Note: the PDK is modified. The flow below ran on IHP SG13G2 with a modified .lib file, in which the cells' delays, pin capacitances and power were randomly rescaled. The results are therefore not those of the original IHP SG13G2. The other PDK files (.lef, .gds, wire RC) are unchanged.

$ cat src/rtl/xdma_clock_ctrl_pkg.sv
// Shared types for the XDMA-domain core clock controller.
//   ctrl_state_e : run-control FSM states
//   OP_*         : cmd_op encodings (3 is reserved: accepted and ignored)
package xdma_clock_ctrl_pkg;

  typedef enum logic [2:0] {
    StRstHold,
    StRun,
    StHaltPend,
    StHalt,
    StStep
  } ctrl_state_e;

  localparam logic [1:0] OP_RUN  = 2'd0;
  localparam logic [1:0] OP_HALT = 2'd1;
  localparam logic [1:0] OP_STEP = 2'd2;

endpackage

$ cat src/rtl/xdma_clock_divider.sv
// Programmable half-period divider producing the core clock level and a
// rising-edge clock enable.
//   clock, reset_n      : XDMA clock, async active-low reset
//   tick_en_i           : divider advances when high; when low it parks at
//                         cnt=0/level=0 and adopts the pending ratio at once
//   cfg_valid_i/cfg_div_i : new half-period (0 treated as 1), last write wins
//   level_o, clock_en_o : registered divided level and its rising-edge pulse
//   rise_o, fall_o      : strobes in the cycle whose edge toggles the level
//   phase_start_low_o   : first cycle of a low phase (level=0, cnt=0)
module xdma_clock_divider #(
  parameter int unsigned CNT_WIDTH   = 8,
  parameter int unsigned DEFAULT_DIV = 1
) (
  input  logic                 clock,
  input  logic                 reset_n,
  input  logic                 tick_en_i,
  input  logic                 cfg_valid_i,
  input  logic [CNT_WIDTH-1:0] cfg_div_i,
  output logic                 level_o,
  output logic                 clock_en_o,
  output logic                 rise_o,
  output logic                 fall_o,
  output logic                 phase_start_low_o
);

  localparam logic [CNT_WIDTH-1:0] CntOne = CNT_WIDTH'(1);
  localparam logic [CNT_WIDTH-1:0] DefDiv =
      (DEFAULT_DIV == 0) ? CNT_WIDTH'(1) : CNT_WIDTH'(DEFAULT_DIV);

  logic [CNT_WIDTH-1:0] cnt_q, cnt_d;
  logic [CNT_WIDTH-1:0] div_q, div_d;
  logic [CNT_WIDTH-1:0] pend_q, pend_d;
  logic                 level_q, level_d;
  logic                 clock_en_q, clock_en_d;
  logic                 wrap;

  always_comb begin
    pend_d = pend_q;
    if (cfg_valid_i) begin
      pend_d = (cfg_div_i == '0) ? CntOne : cfg_div_i;
    end

    wrap   = tick_en_i && (cnt_q == div_q - CntOne);
    rise_o = wrap && !level_q;
    fall_o = wrap && level_q;

    cnt_d   = cnt_q;
    level_d = level_q;
    div_d   = div_q;
    if (!tick_en_i) begin
      cnt_d   = '0;
      level_d = 1'b0;
      div_d   = pend_d;
    end else if (wrap) begin
      cnt_d   = '0;
      level_d = !level_q;
      // New ratio only takes effect at the start of a low phase, so a phase in
      // progress always finishes at the old length.
      if (level_q) begin
        div_d = pend_d;
      end
    end else begin
      cnt_d = cnt_q + CntOne;
    end

    clock_en_d = rise_o;
  end

  always_ff @(posedge clock or negedge reset_n) begin
    if (!reset_n) begin
      cnt_q      <= '0;
      div_q      <= DefDiv;
      pend_q     <= DefDiv;
      level_q    <= 1'b0;
      clock_en_q <= 1'b0;
    end else begin
      cnt_q      <= cnt_d;
      div_q      <= div_d;
      pend_q     <= pend_d;
      level_q    <= level_d;
      clock_en_q <= clock_en_d;
    end
  end

  assign level_o           = level_q;
  assign clock_en_o        = clock_en_q;
  assign phase_start_low_o = !level_q && (cnt_q == '0);

endmodule

$ cat src/rtl/xdma_clock_ctrl.sv
// Core clock run-control in the XDMA clock domain: divided core clock with
// runtime ratio, halt / single-step / re-reset control and a core cycle count.
//   clock, reset_n        : XDMA clock, async active-low reset
//   cfg_valid/cfg_div     : half-period update (cfg_ready tied high)
//   cmd_valid/cmd_op/cmd_steps, cmd_ready : RUN/HALT/STEP commands
//   core_rst_req          : level request to re-reset the core
//   core_clk_level, clock_en : divided level and its rising-edge enable
//   core_reset_n          : core reset, active low
//   halted, step_done     : run-control status
//   core_cycles           : clock_en pulses seen with the core out of reset
module xdma_clock_ctrl #(
  parameter int unsigned CNT_WIDTH   = 8,
  parameter int unsigned DEFAULT_DIV = 1,
  parameter int unsigned RST_HOLD    = 16,
  parameter int unsigned STEP_WIDTH  = 32
) (
  input  logic                  clock,
  input  logic                  reset_n,
  input  logic                  cfg_valid,
  input  logic [CNT_WIDTH-1:0]  cfg_div,
  output logic                  cfg_ready,
  input  logic                  cmd_valid,
  input  logic [1:0]            cmd_op,
  input  logic [STEP_WIDTH-1:0] cmd_steps,
  output logic                  cmd_ready,
  input  logic                  core_rst_req,
  output logic                  core_clk_level,
  output logic                  clock_en,
  output logic                  core_reset_n,
  output logic                  halted,
  output logic                  step_done,
  output logic [63:0]           core_cycles
);
  import xdma_clock_ctrl_pkg::*;

  localparam int unsigned    HoldW   = $clog2(RST_HOLD + 2);
  localparam logic [HoldW-1:0] HoldMax = HoldW'(RST_HOLD);

  ctrl_state_e           state_q, state_d;
  logic [HoldW-1:0]      hold_q, hold_d;
  logic [STEP_WIDTH-1:0] remain_q, remain_d;
  logic                  step_done_q, step_done_d;
  logic                  core_reset_n_q, halted_q;
  logic [63:0]           core_cycles_q, core_cycles_d;

  logic tick_en, rise, fall, phase_start_low, cmd_acc, rst_go;

  xdma_clock_divider #(
    .CNT_WIDTH  (CNT_WIDTH),
    .DEFAULT_DIV(DEFAULT_DIV)
  ) u_divider (
    .clock            (clock),
    .reset_n          (reset_n),
    .tick_en_i        (tick_en),
    .cfg_valid_i      (cfg_valid),
    .cfg_div_i        (cfg_div),
    .level_o          (core_clk_level),
    .clock_en_o       (clock_en),
    .rise_o           (rise),
    .fall_o           (fall),
    .phase_start_low_o(phase_start_low)
  );

  assign cfg_ready = 1'b1;
  assign cmd_ready = (state_q == StRun) || (state_q == StHalt);
  assign cmd_acc   = cmd_valid && cmd_ready;
  assign tick_en   = (state_q != StHalt);
  // Re-reset only at a clean low boundary; in HALT the divider is parked
  // at level=0/cnt=0 so this fires immediately.
  assign rst_go    = core_rst_req && (fall || phase_start_low);

  always_comb begin
    state_d     = state_q;
    hold_d      = hold_q;
    remain_d    = remain_q;
    step_done_d = 1'b0;

    if (rst_go) begin
      state_d  = StRstHold;
      hold_d   = '0;
      remain_d = '0;
    end else begin
      unique case (state_q)
        StRstHold: begin
          if (rise && (hold_q != HoldMax)) begin
            hold_d = hold_q + HoldW'(1);
          end
          if (fall && (hold_q == HoldMax)) begin
            state_d = StRun;
          end
        end
        StRun: begin
          if (cmd_acc && (cmd_op == OP_HALT)) begin
            state_d = StHaltPend;
          end
        end
        StHaltPend: begin
          if (fall) begin
            state_d = StHalt;
          end
        end
        StHalt: begin
          if (cmd_acc) begin
            case (cmd_op)
              OP_RUN: state_d = StRun;
              OP_STEP: begin
                if (cmd_steps != '0) begin
                  state_d  = StStep;
                  remain_d = cmd_steps;
                end else begin
                  step_done_d = 1'b1;
                end
              end
              default: ;
            endcase
          end
        end
        StStep: begin
          if (rise) begin
            remain_d = remain_q - STEP_WIDTH'(1);
          end
          if (fall && (remain_q == '0)) begin
            state_d     = StHalt;
            step_done_d = 1'b1;
          end
        end
        default: state_d = StRstHold;
      endcase
    end

    core_cycles_d = (state_d == StRstHold) ? '0
                  : core_cycles_q + 64'(clock_en && core_reset_n_q);
  end

  always_ff @(posedge clock or negedge reset_n) begin
    if (!reset_n) begin
      state_q        <= StRstHold;
      hold_q         <= '0;
      remain_q       <= '0;
      step_done_q    <= 1'b0;
      core_reset_n_q <= 1'b0;
      halted_q       <= 1'b0;
      core_cycles_q  <= '0;
    end else begin
      state_q        <= state_d;
      hold_q         <= hold_d;
      remain_q       <= remain_d;
      step_done_q    <= step_done_d;
      core_reset_n_q <= (state_d != StRstHold);
      halted_q       <= (state_d == StHalt);
      core_cycles_q  <= core_cycles_d;
    end
  end

  assign core_reset_n = core_reset_n_q;
  assign halted       = halted_q;
  assign step_done    = step_done_q;
  assign core_cycles  = core_cycles_q;

endmodule

$ cat config.mk
export PLATFORM = ihp-sg13g2
export DESIGN_NAME = xdma_clock_ctrl
export DESIGN_NICKNAME = d
export VERILOG_FILES = /design/src/rtl/xdma_clock_ctrl_pkg.sv /design/src/rtl/xdma_clock_divider.sv /design/src/rtl/xdma_clock_ctrl.sv
export SDC_FILE = /design/constraint.sdc
export NUM_CORES = 1
export LEC_CHECK = 0
export BUFFER_PORTS_ARGS = -buffer_cell sg13g2_buf_2
export CORE_AREA = 20 20 186 189
export CTS_CLUSTER_DIAMETER = 40
export DETAILED_ROUTE_END_ITERATION = 6
export DIE_AREA = 0 0 206 209
export LIB_FILES = /design/modified/sg13g2_stdcell_typ_1p20V_25C.lib
export PLACE_DENSITY = 0.71
export SLEW_MARGIN = 20
export SYNTH_ARGS = -nofsm -noshare
export SYNTH_HDL_FRONTEND = slang
export SYNTH_SLANG_ARGS = --single-unit
$ cat constraint.sdc
create_clock -name clock -period 2.05 [get_ports clock]
set_clock_uncertainty 0.15 [all_clocks]
set_input_delay 0.41 -clock clock [delete_from_list [all_inputs] [get_ports clock]]
set_output_delay 0.41 -clock clock [all_outputs]
set_load 0.005 [all_outputs]
$ cat ihp-sg13g2_excerpts/config.mk
# Some lines of ihp-sg13g2/config.mk
# A value set with ?= is a default, which the design's own settings replace.
export DONT_USE_CELLS += \
sg13g2_lgcp_1 \
sg13g2_sighold \
sg13g2_slgcp_1 \
sg13g2_dfrbp_2
export CORE_MARGIN ?= 17.5
export PLACE_DENSITY ?= 0.65
export MIN_ROUTING_LAYER    ?= Metal2
export MAX_ROUTING_LAYER    ?= Metal5
$ cat ihp-sg13g2_excerpts/tech.lef
# Some lines of ihp-sg13g2/lef/sg13g2_tech.lef
LAYER Metal1
  TYPE ROUTING ;
  DIRECTION HORIZONTAL ;
  PITCH 0.42 ;
  WIDTH 0.16 ;
END Metal1
LAYER Metal2
  TYPE ROUTING ;
  DIRECTION VERTICAL ;
  PITCH 0.48 ;
  WIDTH 0.20 ;
END Metal2
LAYER Metal3
  TYPE ROUTING ;
  DIRECTION HORIZONTAL ;
  PITCH 0.42 ;
  WIDTH 0.20 ;
END Metal3
LAYER Metal4
  TYPE ROUTING ;
  DIRECTION VERTICAL ;
  PITCH 0.48 ;
  WIDTH 0.20 ;
END Metal4
LAYER Metal5
  TYPE ROUTING ;
  DIRECTION HORIZONTAL ;
  PITCH 0.42 ;
  WIDTH 0.20 ;
END Metal5
# Some lines of ihp-sg13g2/lef/sg13g2_stdcell.lef
SITE CoreSite
  CLASS CORE ;
  SIZE 0.48 BY 3.78 ;
END CoreSite
$ cat ihp-sg13g2_excerpts/setRC.tcl
# Some lines of ihp-sg13g2/setRC.tcl
# Resistance in kohm and capacitance in pF, per um of wire. Final timing uses extracted values instead.
set_layer_rc -layer Metal2 -resistance 2.53519E-03 -capacitance 1.69121E-04
set_layer_rc -layer Metal3 -resistance 1.54329E-03 -capacitance 1.82832E-04
set_layer_rc -layer Metal4 -resistance 6.31424E-04 -capacitance 1.66454E-04
set_layer_rc -layer Metal5 -resistance 6.84051E-04 -capacitance 8.57431E-05
set_wire_rc -signal -resistance 2.07259E-03 -capacitance 1.73072E-04
set_wire_rc -clock -resistance 2.48603E-03 -capacitance 1.44812E-04
$ cat ihp-sg13g2_excerpts/modified/cells.lib
/* Modified .lib (not the original IHP SG13G2 values) */
/* An excerpt, not the whole library; the values are the modified ones that the flow read. It holds,
   for a selection of cell families, the type with the most instances after synthesis. It also
   covers part of the worst setup path after synthesis. Delay tables are given for some arcs of that
   path, cut to the rows and columns near its slews and loads. Of an arc's conditions, only those
   that set its delay on the path are kept. The other tables are samples, cut to their first index
   points. Everything else is left out. */
/* /design/modified/sg13g2_stdcell_typ_1p20V_25C.lib (modified) */
library (sg13g2_stdcell_typ_1p20V_25C) {
  delay_model : table_lookup;
  capacitive_load_unit (1,pf);
  leakage_power_unit : "1pW";
  time_unit : "1ns";
  voltage_unit : "1V";
  nom_voltage : 1.2;
  power_lut_template (POWER_7x7ds1) {
    variable_1 : input_transition_time;
    variable_2 : total_output_net_capacitance;
  }
  lu_table_template (TIMING_DELAY_7x7ds1) {
    variable_1 : input_net_transition;
    variable_2 : total_output_net_capacitance;
  }
  power_lut_template (passive_POWER_7x1ds1) {
    variable_1 : input_transition_time;
  }
  cell (sg13g2_a21oi_1) {
    area : 9.072;
    cell_leakage_power : 133.938;
    pin (Y) {
      direction : "output";
      function : "!((A1*A2)+B1)";
      timing () {
        related_pin : "A1";
        timing_sense : negative_unate;
        timing_type : combinational;
        cell_rise (TIMING_DELAY_7x7ds1) {
          index_1 ("0.0186, 0.0966");
          index_2 ("0.001, 0.0234, 0.039");
          values ( \
            "0.0337753, 0.128666, 0.19349", \
            "0.0523064, 0.152037, 0.217166" \
          );
        }
      }
    }
    pin (A1) {
      direction : "input";
      capacitance : 0.00400851;
      rise_capacitance : 0.00397127;
      fall_capacitance : 0.00404575;
    }
    pin (A2) {
      direction : "input";
      capacitance : 0.00405582;
      rise_capacitance : 0.00411744;
      fall_capacitance : 0.0039942;
    }
    pin (B1) {
      direction : "input";
      capacitance : 0.00382813;
      rise_capacitance : 0.0039219;
      fall_capacitance : 0.00373436;
    }
  }
  cell (sg13g2_and2_1) {
    area : 9.072;
    cell_leakage_power : 151.371;
    pin (X) {
      direction : "output";
      function : "(A*B)";
      internal_power () {
        related_pin : "B";
        rise_power (POWER_7x7ds1) {
          index_1 ("0.0186, 0.0966, 0.174");
          index_2 ("0.001, 0.0234, 0.039");
          values ( \
            "0.00723111, 0.00760355, 0.00760573", \
            "0.00700298, 0.00733637, 0.00742552", \
            "0.00696142, 0.00723933, 0.0072715" \
          );
        }
      }
    }
    pin (A) {
      direction : "input";
      capacitance : 0.00231373;
      rise_capacitance : 0.00231538;
      fall_capacitance : 0.00231207;
    }
    pin (B) {
      direction : "input";
      capacitance : 0.00230787;
      rise_capacitance : 0.00235644;
      fall_capacitance : 0.00225929;
    }
  }
  cell (sg13g2_and4_1) {
    area : 14.5152;
    pin (X) {
      direction : "output";
      function : "(A*B*C*D)";
      timing () {
        related_pin : "D";
        timing_sense : positive_unate;
        timing_type : combinational;
        cell_rise (TIMING_DELAY_7x7ds1) {
          index_1 ("0.0186, 0.0966");
          index_2 ("0.001, 0.0234");
          values ( \
            "0.121512, 0.193588", \
            "0.145829, 0.218238" \
          );
        }
      }
    }
    pin (A) {
      direction : "input";
      capacitance : 0.00215649;
      rise_capacitance : 0.00214432;
      fall_capacitance : 0.00216866;
    }
    pin (B) {
      direction : "input";
      capacitance : 0.00227117;
      rise_capacitance : 0.00230254;
      fall_capacitance : 0.00223979;
    }
    pin (C) {
      direction : "input";
      capacitance : 0.00226698;
      rise_capacitance : 0.00230682;
      fall_capacitance : 0.00222714;
    }
    pin (D) {
      direction : "input";
      capacitance : 0.00227423;
      rise_capacitance : 0.00232266;
      fall_capacitance : 0.00222579;
    }
  }
  cell (sg13g2_buf_1) {
    area : 7.2576;
    cell_leakage_power : 116.936;
    pin (X) {
      direction : "output";
      function : "A";
    }
    pin (A) {
      direction : "input";
      capacitance : 0.00199178;
      rise_capacitance : 0.0020176;
      fall_capacitance : 0.00196596;
    }
  }
  cell (sg13g2_buf_8) {
    area : 23.5872;
    pin (X) {
      direction : "output";
      function : "A";
      timing () {
        related_pin : "A";
        timing_sense : positive_unate;
        timing_type : combinational;
        cell_rise (TIMING_DELAY_7x7ds1) {
          index_1 ("0.174, 0.3294, 0.6408");
          index_2 ("0.001, 0.1872");
          values ( \
            "0.105266, 0.172888", \
            "0.136921, 0.208515", \
            "0.180567, 0.260666" \
          );
        }
      }
    }
    pin (A) {
      direction : "input";
      capacitance : 0.00753789;
      rise_capacitance : 0.00766379;
      fall_capacitance : 0.00741199;
    }
  }
  cell (sg13g2_dfrbpq_1) {
    area : 48.9888;
    cell_leakage_power : 602.409;
    pin (Q) {
      direction : "output";
      function : "IQ";
      timing () {
        related_pin : "CLK";
        timing_sense : non_unate;
        timing_type : rising_edge;
        cell_rise (TIMING_DELAY_7x7ds1) {
          index_1 ("0.0186, 0.0966");
          index_2 ("0.001, 0.0234, 0.039");
          values ( \
            "0.110982, 0.157305, 0.188059", \
            "0.137657, 0.184388, 0.215225" \
          );
        }
      }
    }
    pin (CLK) {
      direction : "input";
      capacitance : 0.00271429;
      rise_capacitance : 0.00290996;
      fall_capacitance : 0.002486;
      internal_power () {
        rise_power (passive_POWER_7x1ds1) {
          index_1 ("0.0186, 0.0966");
          values ( \
            "0.0108259, 0.0104473" \
          );
        }
      }
    }
    pin (D) {
      direction : "input";
      capacitance : 0.00139123;
      rise_capacitance : 0.00138134;
      fall_capacitance : 0.00140113;
    }
    pin (RESET_B) {
      direction : "input";
      capacitance : 0.00498493;
      rise_capacitance : 0.00499466;
      fall_capacitance : 0.00497681;
    }
    ff (IQ,IQN) {
      clear : "RESET_B'";
      clocked_on : "CLK";
      next_state : "D";
    }
  }
  cell (sg13g2_inv_1) {
    area : 5.4432;
    cell_leakage_power : 74.3438;
    pin (Y) {
      direction : "output";
      function : "!(A)";
      timing () {
        related_pin : "A";
        timing_sense : negative_unate;
        timing_type : combinational;
        cell_rise (TIMING_DELAY_7x7ds1) {
          index_1 ("0.0186, 0.0966, 0.174");
          index_2 ("0.001, 0.0234");
          values ( \
            "0.0224155, 0.0925376", \
            "0.0434184, 0.138843", \
            "0.0539106, 0.175523" \
          );
        }
      }
    }
    pin (A) {
      direction : "input";
      capacitance : 0.00378503;
      rise_capacitance : 0.00385334;
      fall_capacitance : 0.00371674;
    }
  }
  cell (sg13g2_mux2_1) {
    area : 18.144;
    cell_leakage_power : 310.387;
    pin (X) {
      direction : "output";
      function : "(!S*A0)+(S*A1)";
      timing () {
        related_pin : "A0";
        timing_sense : positive_unate;
        timing_type : combinational;
        cell_rise (TIMING_DELAY_7x7ds1) {
          index_1 ("0.0186, 0.0966, 0.174");
          index_2 ("0.001, 0.0234, 0.039");
          values ( \
            "0.0645429, 0.122237, 0.158501", \
            "0.0935559, 0.151521, 0.187865", \
            "0.113299, 0.171994, 0.208454" \
          );
        }
      }
    }
    pin (A0) {
      direction : "input";
      capacitance : 0.00336447;
      rise_capacitance : 0.00341584;
      fall_capacitance : 0.00331308;
    }
    pin (A1) {
      direction : "input";
      capacitance : 0.00349038;
      rise_capacitance : 0.00354155;
      fall_capacitance : 0.00343921;
    }
    pin (S) {
      direction : "input";
      capacitance : 0.00611088;
      rise_capacitance : 0.00616687;
      fall_capacitance : 0.00605488;
    }
  }
  cell (sg13g2_nand2_1) {
    area : 7.2576;
    cell_leakage_power : 69.8712;
    pin (Y) {
      direction : "output";
      function : "!(A*B)";
    }
    pin (A) {
      direction : "input";
      capacitance : 0.00259734;
      rise_capacitance : 0.00263488;
      fall_capacitance : 0.0025598;
    }
    pin (B) {
      direction : "input";
      capacitance : 0.00268031;
      rise_capacitance : 0.00278643;
      fall_capacitance : 0.00257418;
    }
  }
  cell (sg13g2_nand4_1) {
    area : 10.8864;
    pin (Y) {
      direction : "output";
      function : "!(A*B*C*D)";
      timing () {
        related_pin : "C";
        timing_sense : negative_unate;
        timing_type : combinational;
        cell_fall (TIMING_DELAY_7x7ds1) {
          index_1 ("0.0186, 0.0966, 0.174");
          index_2 ("0.001, 0.0234");
          values ( \
            "0.106114, 0.344533", \
            "0.140486, 0.384717", \
            "0.164502, 0.419648" \
          );
        }
      }
    }
    pin (A) {
      direction : "input";
      capacitance : 0.00258393;
      rise_capacitance : 0.00261222;
      fall_capacitance : 0.00255562;
    }
    pin (B) {
      direction : "input";
      capacitance : 0.00270931;
      rise_capacitance : 0.00279628;
      fall_capacitance : 0.00262232;
    }
    pin (C) {
      direction : "input";
      capacitance : 0.00272616;
      rise_capacitance : 0.00282458;
      fall_capacitance : 0.00262775;
    }
    pin (D) {
      direction : "input";
      capacitance : 0.00269941;
      rise_capacitance : 0.00280914;
      fall_capacitance : 0.00258968;
    }
  }
  cell (sg13g2_nor2_1) {
    area : 7.2576;
    cell_leakage_power : 53.071;
    pin (Y) {
      direction : "output";
      function : "!(A+B)";
    }
    pin (A) {
      direction : "input";
      capacitance : 0.00413532;
      rise_capacitance : 0.00409656;
      fall_capacitance : 0.00417408;
    }
    pin (B) {
      direction : "input";
      capacitance : 0.00396992;
      rise_capacitance : 0.00407017;
      fall_capacitance : 0.00386966;
    }
  }
  cell (sg13g2_nor4_2) {
    area : 21.7728;
    pin (Y) {
      direction : "output";
      function : "!(A+B+C+D)";
      timing () {
        related_pin : "B";
        timing_sense : negative_unate;
        timing_type : combinational;
        cell_rise (TIMING_DELAY_7x7ds1) {
          index_1 ("0.0966, 0.174");
          index_2 ("0.001, 0.0468, 0.078");
          values ( \
            "0.156809, 0.485411, 0.705421", \
            "0.176458, 0.510679, 0.731155" \
          );
        }
      }
    }
    pin (A) {
      direction : "input";
      capacitance : 0.00783208;
      rise_capacitance : 0.0077416;
      fall_capacitance : 0.00792254;
    }
    pin (B) {
      direction : "input";
      capacitance : 0.00777534;
      rise_capacitance : 0.00775174;
      fall_capacitance : 0.00779892;
    }
    pin (C) {
      direction : "input";
      capacitance : 0.007714;
      rise_capacitance : 0.0077522;
      fall_capacitance : 0.0076758;
    }
    pin (D) {
      direction : "input";
      capacitance : 0.0075262;
      rise_capacitance : 0.0077774;
      fall_capacitance : 0.00727499;
    }
  }
  cell (sg13g2_o21ai_1) {
    area : 9.072;
    cell_leakage_power : 122.841;
    pin (Y) {
      direction : "output";
      function : "!((A1+A2)*B1)";
      timing () {
        related_pin : "A1";
        timing_sense : negative_unate;
        timing_type : combinational;
        cell_rise (TIMING_DELAY_7x7ds1) {
          index_1 ("0.0186, 0.0966");
          index_2 ("0.001, 0.0234");
          values ( \
            "0.0655047, 0.219154", \
            "0.0934413, 0.250911" \
          );
        }
      }
    }
    pin (A1) {
      direction : "input";
      capacitance : 0.00323669;
      rise_capacitance : 0.00332561;
      fall_capacitance : 0.00314776;
    }
    pin (A2) {
      direction : "input";
      capacitance : 0.00320698;
      rise_capacitance : 0.00338644;
      fall_capacitance : 0.00302751;
    }
    pin (B1) {
      direction : "input";
      capacitance : 0.00308124;
      rise_capacitance : 0.00316764;
      fall_capacitance : 0.00299485;
    }
  }
  cell (sg13g2_or2_1) {
    area : 9.072;
    cell_leakage_power : 106.852;
    pin (X) {
      direction : "output";
      function : "(A+B)";
      timing () {
        related_pin : "A";
        timing_sense : positive_unate;
        timing_type : combinational;
        cell_rise (TIMING_DELAY_7x7ds1) {
          index_1 ("0.0186, 0.0966, 0.174");
          index_2 ("0.001, 0.0234");
          values ( \
            "0.057494, 0.124788", \
            "0.095401, 0.163229", \
            "0.119847, 0.188561" \
          );
        }
      }
    }
    pin (A) {
      direction : "input";
      capacitance : 0.00266625;
      rise_capacitance : 0.00265604;
      fall_capacitance : 0.00267645;
    }
    pin (B) {
      direction : "input";
      capacitance : 0.00248089;
      rise_capacitance : 0.00253688;
      fall_capacitance : 0.00242489;
    }
  }
  cell (sg13g2_tiehi) {
    area : 7.2576;
    cell_leakage_power : 72.5826;
    pin (L_HI) {
      direction : "output";
      function : "1";
    }
  }
  cell (sg13g2_xnor2_1) {
    area : 14.5152;
    cell_leakage_power : 190.872;
    pin (Y) {
      direction : "output";
      function : "!(A^B)";
      timing () {
        related_pin : "B";
        timing_sense : positive_unate;
        timing_type : combinational;
        when : "A";
        cell_fall (TIMING_DELAY_7x7ds1) {
          index_1 ("0.0966, 0.174");
          index_2 ("0.001, 0.0234");
          values ( \
            "0.136185, 0.258884", \
            "0.16342, 0.287634" \
          );
        }
      }
      internal_power () {
        related_pin : "B";
        rise_power (POWER_7x7ds1) {
          index_1 ("0.0186, 0.0966, 0.174");
          index_2 ("0.001, 0.0234, 0.039");
          values ( \
            "0.00493189, 0.00491139, 0.0047995", \
            "0.00472283, 0.00482057, 0.00479682", \
            "0.00472629, 0.00482922, 0.00479512" \
          );
        }
      }
    }
    pin (A) {
      direction : "input";
      capacitance : 0.00668993;
      rise_capacitance : 0.00672943;
      fall_capacitance : 0.00665043;
    }
    pin (B) {
      direction : "input";
      capacitance : 0.00605509;
      rise_capacitance : 0.00608044;
      fall_capacitance : 0.00602974;
    }
  }
}
Results with the modified .lib:
Use of the excerpt's cells after synthesis.
Instances and area: dfrbpq_1 (count 133, area 6515.5 µm²); and2_1 (count 81, area 734.8 µm²); nand2_1 (count 60, area 435.5 µm²); buf_1 (count 56, area 406.4 µm²); xnor2_1 (count 55, area 798.3 µm²); a21oi_1 (count 51, area 462.7 µm²); o21ai_1 (count 49, area 444.5 µm²); nor2_1 (count 48, area 348.4 µm²); nand4_1 (count 31, area 337.5 µm²); inv_1 (count 31, area 168.7 µm²); mux2_1 (count 28, area 508.0 µm²); and4_1 (count 14, area 203.2 µm²); or2_1 (count 7, area 63.5 µm²); nor4_2 (count 5, area 108.9 µm²); buf_8 (count 2, area 47.2 µm²); tiehi (count 1, area 7.3 µm²); types not in the excerpt (19) (count 168, area 1883.1 µm²); total (count 820, area 13473.5 µm²).

Worst setup path after synthesis, arc by arc. Ideal clock, no wire load.

Path kind: reg2reg. Launch clock arrival: 0.0000 ns.

Arc by arc: dfrbpq_1 (timing arc CLK -> Q, edge in and out rise -> rise, slew at the input 0.0000 ns, fanout 4, load capacitance 0.0168 pF, cell delay 0.1373 ns, output arrival 0.1373 ns); and4_1 (timing arc C -> X, edge in and out rise -> rise, slew at the input 0.0553 ns, fanout 1, load capacitance 0.0020 pF, cell delay 0.1329 ns, output arrival 0.2702 ns); buf_1 (timing arc A -> X, edge in and out rise -> rise, slew at the input 0.0307 ns, fanout 4, load capacitance 0.0141 pF, cell delay 0.0830 ns, output arrival 0.3532 ns); and4_1 (timing arc D -> X, edge in and out rise -> rise, slew at the input 0.0597 ns, fanout 1, load capacitance 0.0023 pF, cell delay 0.1386 ns, output arrival 0.4919 ns); buf_2 (timing arc A -> X, edge in and out rise -> rise, slew at the input 0.0320 ns, fanout 10, load capacitance 0.0303 pF, cell delay 0.0957 ns, output arrival 0.5876 ns); nand4_1 (timing arc C -> Y, edge in and out rise -> fall, slew at the input 0.0643 ns, fanout 1, load capacitance 0.0078 pF, cell delay 0.1997 ns, output arrival 0.7872 ns); nor4_2 (timing arc B -> Y, edge in and out fall -> rise, slew at the input 0.1717 ns, fanout 5, load capacitance 0.0189 pF, cell delay 0.3064 ns, output arrival 1.0937 ns); buf_8 (timing arc A -> X, edge in and out rise -> rise, slew at the input 0.2707 ns, fanout 10, load capacitance 0.0312 pF, cell delay 0.1363 ns, output arrival 1.2300 ns); nand4_1 (timing arc D -> Y, edge in and out rise -> fall, slew at the input 0.0358 ns, fanout 1, load capacitance 0.0060 pF, cell delay 0.1726 ns, output arrival 1.4026 ns); xnor2_1 (timing arc B -> Y, edge in and out fall -> fall, slew at the input 0.1486 ns, fanout 1, load capacitance 0.0023 pF, cell delay 0.1614 ns, output arrival 1.5640 ns); and2_1 (timing arc B -> X, edge in and out fall -> fall, slew at the input 0.0525 ns, fanout 1, load capacitance 0.0014 pF, cell delay 0.0679 ns, output arrival 1.6319 ns).

Arrival time: 1.6319 ns. Data required time: 1.8176 ns. Path slack: 0.1857 ns.

Results with the modified .lib:
==> metrics.csv <==
stage,metric,value,unit
worst_setup_path,rr_worst_depth,8,
min_path,holdPathStages,2,
drt,wl_per_cell,25.1,um
place,place.detailed.hpwl,19.6,mm
worst_setup_path,timing.setup.critical_path_class,reg -> reg,
worst_setup_path,r2r_startpoint,core_cycles[27]$_DFF_PN0_,
place,buffers_added_on_ports,116,
drt,drc_errors,0,
yosys,mappedNetlistArea,13500,um2
clock_network,cts.path.max_buffers,3,
global_route,globalRoute.totalOverflow,0,
status,failed_checks,fanout limit,
sta,max_slew.worst_pin.slew,0.317,ns
yosys,synth.ff_latch_count,133,
sta,timing.hold.ws,0.0782,ns
job,max-cap-violations,0,
yosys,synth_warnings,1,
finish,nNetsFinal,1083,
sta,setup_tns,0,ns
min_path,timing.hold.worst_endpoint,remain_q[26]$_DFFE_PN0P_,
finish,post_route_cells_drive_above_1_share,21.0,%
worst_setup_path,critPathRequiredTime,2.12,ns
pwr,power_density,434,nW/um2
yosys,syn_area_per_cell,16.4,um2
floorplan,start_util,48.9,%
floorplan,rows,44,
finish,area.growth.synth_to_final,23.4,%
floorplan,core,27500,um2
sta,max_freq,0.514,GHz
yosys,synth.net_count,867,
yosys,synth_seq_area_share,48.4,%
place,routabilityCongestion,0.535,
worst_setup_path,cp_max_fo,5,
floorplan,fp.dieArea,43100,um2
place,post-place-cells,972,
clock_network,clock_latency,0.30,ns
drt,dr.first_iter.drc_count,334,
floorplan,die_w,206,um
yosys,ys.flop_type,dfrbpq_1,
sta,timing.final.hold_violations,0,
clock_network,cts_tree,done,
finish,antenna_cells_inserted,0,
finish,number_of_cells_in_the_finished_layout_apart_from_fillers,1039,
global_route,grt.total_usage,8.11,%
clock_network,clk_root_buffer_cell,buf_8,
floorplan,design.portCount,118,
sta,max_fanout_violation_count,1,
yosys,yosys-top-cells-area,"dfrbpq_1 (48%), xnor2_1 (5.9%), and2_1 (5.5%), mux2_1 (3.8%), a21oi_1 (3.4%)",
clock_network,cts_hold_repair.buffers,0,
yosys,synth_cells,820,
sta,timing.final.max_slew_violations,0,
clock_network,tritoncts.num_buffers,49,
sta,slew_headroom,87.3,%
worst_setup_path,reg2reg_to,core_cycles[62]$_DFF_PN0_,
worst_setup_path,crit_arrival,2.02,ns
worst_setup_path,cp-end-kind,flip-flop,
sta,post-route-period-util,94.9,%
min_path,worstHoldStart,remain_q[26]$_DFFE_PN0P_,
worst_setup_path,r2r_slack,0.10,ns
clock_network,cts.reportedPaths.clkPinSlew,0.02,ns
floorplan,die_h,209,um
clock_network,numClockSinks,133,
drt,dr_total_vias,6283,
yosys,yosys.area.top_type,dfrbpq_1,
sta,setup_violations,0,
drt,finalWirelength,26.1,mm
drt,vias_per_inst,6.05,
worst_setup_path,crit_path_start_kind,flip-flop,
global_route,pin_count_of_the_biggest_net_entering_global_routing,17,
drt,first_pass_iters,4,
sta,period_minus_slack,1.95,ns
drt,antenna_violating_nets_post_route,0,
global_route,initial_antenna_violation_count,0,
status,status,"complete, but fails checks",
clock_network,cts.htree.levels,5,
floorplan,n_tap_cell,0,
min_path,hold_class,reg -> reg,
yosys,yosys.area.top_type_share,48.4,%
global_route,vias_in_the_first_global_route,6437,
global_route,global_route_wire_length_before_repair,41.2,mm
pwr,p_leak,950,nW
pwr,worst_vdd_ir,14.0,mV
yosys,synth.distinct_cells,35,
finish,num-fill-cells,1438,
## stage by stage
stage / worst slack (ns) / power (W) / util, % / instance area [um2]
after floorplan: 0.186 / 0.00468 / - / 13500
after global routing: -0.00221 / 0.00755 / 60.4 / 16600
final: 0.104 / 0.00721 / 60.4 / 16600
after detailed placement: -0.116 / 0.00497 / 54.1 / 14900
after global placement: -0.110 / 0.00494 / 54.1 / 14900
after CTS: 0.0124 / 0.00725 / 59.8 / 16500
## cells by family after synthesis
group                     Yosys count  share of synthesized area [%]
AOI/OAI and AO/OA                 121                           8.71
xor gates and xnor gates           79                           8.51
buffers and inverters              97                           5.36
DFF                               133                           48.4
muxes                              28                           3.77
other                               1                         0.0539
and+or+nand+nor                   361                           25.2
## synth_stat cells (10+ instances only)
cell type and n:
mux2_1 28, buf_1 56, and2_1 81, nand4_1 31
and4_1 14, inv_1 31, nor2b_1 10, xnor2_1 55
nor2_1 48, nand2_1 60, a21oi_1 51, nand3_1 38
o21ai_1 49, xor2_1 24, nor3_1 25, dfrbpq_1 133
nor4_1 14
## layout by cell type (no fill, tap or decap), drive strengths merged
cell type / count
xor2: 24
and4: 14
inv: 31
nand2: 61
a21o: 7
nand3b: 3
nor3: 28
nand2b: 7
o21ai: 49
mux2: 28
a22oi: 7
or4: 5
dfrbpq: 133
nand4: 31
a21oi: 51
and2: 81
and3: 4
nor2: 48
nor2b: 11
xnor2: 55
or3: 4
nor4: 19
nand3: 38
tiehi: 1
a221oi: 7
buf: 285
or2: 7
## critical path, stage by stage (launching register included)
cell and delay (ns):
dfrbpq_1 0.16, nand4_1 0.23, nor4_2 0.20, buf_2 0.11, nand4_1 0.21, or4_1 0.35, nor3_1 0.18, xor2_1 0.19
and2_1 0.09
## final cells by class
cell class / instances / area (um2) / area share [%]
clock buffers: 54 / 1580 / 9.48
inverters: 31 / 169 / 1.01
multi-input cells: 589 / 6250 / 37.6
flip-flops and latches: 133 / 6520 / 39.2
tie cells: 1 / 7.26 / 0.0437
repair buffers: 231 / 2100 / 12.7
## layer usage
layer	wire (um)	GRT usage, %	part of all wire (%)
Metal5	0	0	0
Metal4	589	0	2.3
Metal3	11900	13.3	46
Metal2	13600	19.8	52
## how the worst max path moves through the flow
stage / end / startpoint / slack (ns) / cells past startpoint
finish: core_cycles[62]$_DFF_PN0_ / core_cycles[27]$_DFF_PN0_ / 0.10 / 8
CTS: core_cycles[47]$_DFF_PN0_ / core_cycles[11]$_DFF_PN0_ / 0.01 / 11
global route: core_cycles[62]$_DFF_PN0_ / core_cycles[27]$_DFF_PN0_ / -0.002 / 8
detailed placement: core_cycles[34]$_DFF_PN0_ / cmd_steps[10] / -0.12 / 11
floorplan: core_cycles[57]$_DFF_PN0_ / core_cycles[0]$_DFF_PN0_ / 0.19 / 10
global placement: core_cycles[34]$_DFF_PN0_ / cmd_steps[10] / -0.11 / 11
## where the power goes
part,switching (W),internal (W)
combinational,0.000625,0.000314
sequential,0.000197,0.00382
clock,0.000890,0.00136
## registers in the layout, summed over array words and instances, names as in the netlist
signal / cells
core_cycles: 64
remain_q: 32
u_divider.cnt_q: 8
u_divider.div_q: 8
u_divider.pend_q: 8
hold_q: 5
state_q: 3
core_reset_n: 1
halted: 1
step_done: 1
u_divider.clock_en_o: 1
u_divider.level_o: 1
## timing repair
action | 4_1_cts | 5_1_grt
resized for setup | 0 | 11
endpoints found under the setup margin | 1 | 25
pin swaps | 1 | 15
setup buffers | 0 | 13
(Power assumes the default switching activity.)
